`src/rtl/read_emib_pkg.sv`:
```
// Shared EMIB read-side constants and the read FSM state encoding.
package read_emib_pkg;

   localparam int RAM_WIDTH = 8;
   localparam int ADDR_SZ   = 10;

   typedef enum logic [3:0] {
      IDLE  = 4'd0,
      CHECK = 4'd1,
      READ  = 4'd2,
      DRAIN = 4'd3,
      DONE  = 4'd4,
      ERR   = 4'd5,
      WAIT1 = 4'd6,
      WAIT2 = 4'd7,
      WAIT3 = 4'd8
   } state_t;

endpackage

```
`src/rtl/read_emib_rd_pipe.sv`:
```
// Aligns the read strobe and word index with the EMIB RAM's one-cycle read latency.
module read_emib_rd_pipe
   import read_emib_pkg::*;
(
   input  logic                 i_clk,
   input  logic                 i_rst_n,
   input  logic                 i_rd_en,
   input  logic [ADDR_SZ-1:0]   i_idx,
   input  logic [RAM_WIDTH-1:0] i_ram_data,
   output logic                 o_valid,
   output logic [ADDR_SZ-1:0]   o_idx,
   output logic [RAM_WIDTH-1:0] o_data
);

   always_ff @(posedge i_clk or negedge i_rst_n) begin
      if (!i_rst_n) begin
         o_valid <= 1'b0;
         o_idx   <= '0;
      end else begin
         o_valid <= i_rd_en;
         o_idx   <= i_idx;
      end
   end

   // RAM output is already registered inside the RAM; gating keeps it 0 outside valid cycles and in reset.
   assign o_data = o_valid ? i_ram_data : '0;

endmodule

```
`src/rtl/read_emib.sv`:
```
// Streams a contiguous block of EMIB RAM words (base + offset, len words) back to the MM.
module read_emib
   import read_emib_pkg::*;
(
   input  logic                 i_clk,
   input  logic                 i_rst_n,
   input  logic                 i_rd_en,
   input  logic                 i_error,
   input  logic [ADDR_SZ-1:0]   i_base_addr,
   input  logic [ADDR_SZ-1:0]   i_offset_addr,
   input  logic [ADDR_SZ-1:0]   i_rd_len,
   input  logic [RAM_WIDTH-1:0] i_emib_data,
   output logic [ADDR_SZ-1:0]   o_emib_addr,
   output logic                 o_emib_rd_en,
   output logic [RAM_WIDTH-1:0] o_mm_data,
   output logic                 o_mm_data_valid,
   output logic [ADDR_SZ-1:0]   o_mm_data_idx,
   output logic                 o_busy,
   output logic                 o_read_done,
   output logic                 o_read_error
);

   localparam logic [ADDR_SZ+1:0] ADDR_SPAN = {2'b01, {ADDR_SZ{1'b0}}};

   state_t               state;
   state_t               state_nxt;
   logic [ADDR_SZ-1:0]   base_r;
   logic [ADDR_SZ-1:0]   off_r;
   logic [ADDR_SZ-1:0]   len_r;
   logic [ADDR_SZ-1:0]   ptr;
   logic [ADDR_SZ-1:0]   ptr_nxt;
   logic [ADDR_SZ-1:0]   ptr_inc;
   logic [ADDR_SZ:0]     base_off;
   logic [ADDR_SZ+1:0]   range_end;
   logic                 reject;

   // Addresses never wrap, so the whole block must end at or below the top of the RAM.
   assign base_off  = {1'b0, base_r} + {1'b0, off_r};
   assign range_end = {1'b0, base_off} + {2'b00, len_r};
   assign reject    = i_error || (len_r == '0) || (range_end > ADDR_SPAN);
   assign ptr_inc   = ptr + ADDR_SZ'(1);

   always_ff @(posedge i_clk or negedge i_rst_n) begin
      if (!i_rst_n) begin
         state <= IDLE;
      end else begin
         state <= state_nxt;
      end
   end

   always_comb begin
      state_nxt = state;
      ptr_nxt   = '0;
      case (state)
         IDLE:  if (i_rd_en) state_nxt = CHECK;
         CHECK: state_nxt = reject ? ERR : READ;
         READ: begin
            if (ptr_inc == len_r) begin
               state_nxt = DRAIN;
            end else begin
               ptr_nxt = ptr_inc;
            end
         end
         DRAIN: state_nxt = DONE;
         DONE:  state_nxt = WAIT1;
         ERR:   state_nxt = WAIT1;
         WAIT1: state_nxt = WAIT2;
         WAIT2: state_nxt = WAIT3;
         WAIT3: state_nxt = IDLE;
         default: state_nxt = IDLE;
      endcase
   end

   // Outputs are registered from the next state so they line up with the state they describe.
   always_ff @(posedge i_clk or negedge i_rst_n) begin
      if (!i_rst_n) begin
         base_r       <= '0;
         off_r        <= '0;
         len_r        <= '0;
         ptr          <= '0;
         o_emib_addr  <= '0;
         o_emib_rd_en <= 1'b0;
         o_busy       <= 1'b0;
         o_read_done  <= 1'b0;
         o_read_error <= 1'b0;
      end else begin
         if (state == IDLE && i_rd_en) begin
            base_r <= i_base_addr;
            off_r  <= i_offset_addr;
            len_r  <= i_rd_len;
         end
         ptr          <= ptr_nxt;
         o_emib_rd_en <= (state_nxt == READ);
         o_emib_addr  <= (state_nxt == READ) ? (base_r + off_r + ptr_nxt) : '0;
         o_busy       <= (state_nxt != IDLE);
         o_read_done  <= (state_nxt == DONE);
         o_read_error <= (state_nxt == ERR);
      end
   end

   read_emib_rd_pipe u_rd_pipe (
      .i_clk      (i_clk),
      .i_rst_n    (i_rst_n),
      .i_rd_en    (o_emib_rd_en),
      .i_idx      (ptr),
      .i_ram_data (i_emib_data),
      .o_valid    (o_mm_data_valid),
      .o_idx      (o_mm_data_idx),
      .o_data     (o_mm_data)
   );

endmodule

```
`config.mk`:
```
export PLATFORM = ihp-sg13g2
export DESIGN_NAME = read_emib
export DESIGN_NICKNAME = d
export VERILOG_FILES = /design/src/rtl/read_emib_pkg.sv /design/src/rtl/read_emib_rd_pipe.sv /design/src/rtl/read_emib.sv
export SDC_FILE = /design/constraint.sdc
export NUM_CORES = 1
export LEC_CHECK = 0
export BUFFER_PORTS_ARGS = -buffer_cell sg13g2_buf_2
export CAP_MARGIN = 20
export CORE_AREA = 18 18 158 126
export CTS_CLUSTER_SIZE = 5
export DETAILED_ROUTE_END_ITERATION = 8
export DIE_AREA = 0 0 176 144
export PLACE_DENSITY = 0.89
export SKIP_LAST_GASP = 1
export SYNTH_ARGS = -nofsm -noshare
export SYNTH_HDL_FRONTEND = slang
export SYNTH_HIERARCHICAL = 1
export SYNTH_SLANG_ARGS = --single-unit
```
`constraint.sdc`:
```
create_clock -name i_clk -period 3.9 [get_ports i_clk]
set_clock_uncertainty 0.05 [all_clocks]
set_input_delay 0.78 -clock i_clk [delete_from_list [all_inputs] [get_ports i_clk]]
set_output_delay 0.78 -clock i_clk [all_outputs]
set_load 0.02 [all_outputs]
```
==> results.cfg <==
[sta]
worst-slew-pin-transition_ns = 0.484
setup_viol = 0
maxSlewViolCount = 0
setup-tns-final_ns = 0
final_hold_viol_count = 0
maxClockFrequency_mhz = 282
rsz0062_at_grt = false
layout_worst_path_cycle_share_pct = 91.1
maxSlewHeadroom_pct = 80.7
timing.final.crit_period_ns = 3.55
max_fanout_violation_count = 1

[placed_design]
post-place-cells = 599
routabilityCongestion = 0.512
place.detailed.hpwl_um = 13400
placed_cell_area_um2 = 8870
port_buffers = 74

[logic_synthesis]
post-synth-top-area-cell = sg13g2_dfrbpq_1
synth_top_area_share_pct = 40.4
synthesis.instances = 537
postSynthNetCount = 579
synthesis.area_um2 = 8360
synth_seq_area_share_pct = 40.4
synth_cell_type_count = 34
postSynthAreaPerCell_um2 = 15.6
post_synth_mux_area_share_pct = 7.60
yosysWarnings = 4
synth.top_cells.by_area = sg13g2_dfrbpq_1 40%, sg13g2_xnor2_1 7.8%, sg13g2_mux2_1 7.6%
synth-xor-area-share_pct = 11.1
synth_compound_gate_area_share_pct = 11.7
synth_simple_gate_area_share_pct = 22.8
dominant_combinational_cell_family_by_area_after_synthesis = simple AND/OR/NAND/NOR gates
postSynthRegisterBits = 69

[power]
power.share.sequential_pct = 35.6
ir_drop_uv = 5480
total_leakage_power_nw = 389
power.share.combinational_pct = 43.2
p_sw_share_pct = 35.3
power.share.clock_pct = 21.2
sw_power_w = 0.00146
power_per_cell_area_nw_per_um2 = 426
post-layout-total-power_w = 0.00413
internal-power_w = 0.00267

[route]
detailroute.via_count = 4178
via_density_per_instance = 6.63
postRouteAntennaNets = 0
metal3WireLength_um = 7340
wirelength_um = 17200
drt-initial-drc-count = 462
wl_per_cell_um = 27.2
metal4RoutedLength_um = 1100
metal2_length_um = 8660
drtPass1Iterations = 5
remaining_drc_errors = 0

[finish]
design.final.nets = 663
layout_common_cells = 75 x sg13g2_buf_2, 69 x sg13g2_dfrbpq_1, 45 x sg13g2_xnor2_1, 44 x sg13g2_nor2_1, 38 x sg13g2_inv_1
area_growth_pct = 16.1
drive_above_1_share_pct = 15.9
antenna_cells_inserted = 0
layoutNonFillerInstCount = 630
postLayoutCellArea_um2 = 9700
leading_cell_type_in_the_layout_fill_and_taps_excluded = sg13g2_buf_2

[floorplan]
taps = 0
io_pins = 75
placement_rows = 28
start_util_pct = 56.5
die_h_um = 144
dieWidth_um = 176
dieArea_um2 = 25300
fp.coreArea_um2 = 14800

[setup_path]
crit_slowest_cell = sg13g2_a221oi_1
worst_path_dominant_cell_family = simple AND/OR/NAND/NOR gates
critical_path.startpoint = ptr[0]
timing_worst_setup_path_type = flop to flop
reg2reg_from = ptr[0]
cp.required_ns = 4.02
critPathMaxStageDelay_ns = 0.31
chain_of_cells_forming_the_critical_path = buf_1 > and4_1 > xnor2_1 > a221oi_1 > nor4_2 > a21oi_2 > buf_1 > o21ai_1 > a221oi_1 > nor3_1 > nor4_2 > a21o_1 > a221oi_1 > a21oi_1 > or4_1 > and3_1 > nor4_2 > mux2_1
critPathCaptureType = flop
critical_path.max_fanout = 8
critical_path_arrival_ns = 3.68
worst_path_bufs_invs = 2
cp-start-kind = flop

[clocking]
cts_resized = 0
cts_tree = done
cts-hold-fix-buffers = 0
clockRootBuffer = sg13g2_buf_8
clk_transition_reported_paths_ns = 0.03
cts_max_path_buffers = 2
cts_max_level = 4
clkSinkCount = 69
insertion_delay_ns = 0.29
numCtsBuffers = 17

[global_route]
grt_start_max_net_pins = 17
globalRoute.totalOverflow = 0
wire_length_of_the_first_global_routing_pass_um = 27000
grt_use_total_pct = 9.20
grt_antenna_before_repair = 0
vias_in_the_first_global_route = 4130

[worst_hold_path]
worst_hold_startpoint = o_emib_rd_en
worst_hold_path_type = flop to flop

[job]
max_cap_violations = 0

[outcome]
outcome = finished with violations
violations = fanout limit
what timing repair did:
item,CTS,global route
endpoints found under the hold margin,0,0
endpoints found under the setup margin,0,1
setup buffers,0,3
final timing paths:
path | to | slack, ns | cells past startpoint
hold reg to reg | u_rd_pipe/o_valid | 0.16 | 0
max in group asynchronous | ptr[2] | 2.43 | 4
min in group asynchronous | o_emib_addr[7] | 0.66 | 1
setup / recovery | o_emib_addr[8] | 0.35 | 18
setup reg to reg | o_emib_addr[8] | 0.35 | 18
hold / removal | u_rd_pipe/o_valid | 0.16 | 0
power by group through the flow:
stage          logic [W]  registers [W]  clock network, W
2_1_floorplan    0.00146        0.00137                 0
3_3_place_gp     0.00165        0.00146                 0
3_5_place_dp     0.00174        0.00148                 0
4_1_cts          0.00176        0.00147          0.000887
5_1_grt          0.00197        0.00150          0.000922
6_report         0.00179        0.00147          0.000874
sequential cells by signal (all words and copies together), names as in the netlist:
signal             cells
base_r                10
len_r                 10
o_emib_addr           10
off_r                 10
ptr                   10
u_rd_pipe/o_idx       10
state                  4
o_busy                 1
o_emib_rd_en           1
o_read_done            1
o_read_error           1
u_rd_pipe/o_valid      1
routing by layer:
metal   up-vias  track usage, %  part of all wire (%)
Metal5        -               0                  0.32
Metal4        9           0.246                   6.4
Metal3      203            14.3                    43
Metal2     1898            23.2                    50
Metal1     2068               -                     -
synth_stat cells (all sizes together):
library cell / count
dfrbpq: 69
nor2: 45
xnor2: 45
buf: 42
nand2: 36
mux2: 35
o21ai: 33
a21oi: 31
inv: 27
and2: 23
xor2: 19
nor3: 18
nor4: 15
a221oi: 14
nand2b: 13
nand3: 12
and3: 11
a21o: 9
or2: 8
a22oi: 7
nor2b: 7
nand4: 5
or3: 5
and4: 3
nand3b: 3
or4: 2
per-stage QoR:
| step | hold WS [ns] | utilization (%) | setup WS (ns) |
|---|---|---|---|
| 2_1_floorplan | 0.142 | - | 0.946 |
| 3_3_place_gp | 0.147 | 60.0 | 0.578 |
| 3_5_place_dp | 0.151 | 60.0 | 0.378 |
| 4_1_cts | 0.159 | 65.5 | 0.324 |
| 5_1_grt | 0.165 | 65.6 | 0.0810 |
| 6_report | 0.156 | 65.6 | 0.349 |
logic make-up after synthesis:
family	count (synthesis)
flops	69
xor+xnor	64
mux	35
simple gates	206
compound gates	94
buf+inv	69
area by class of cell:
cell class	count	area, um^2
Sequential cell	69	3380
Fill cell	706	5080
Clock buffer	17	749
Clock inverter	11	59.9
Timing Repair Buffer	107	913
Multi-Input combinational cell	399	4450
Inverter	27	147
Note: power is estimated with default switching activity, not from simulation.
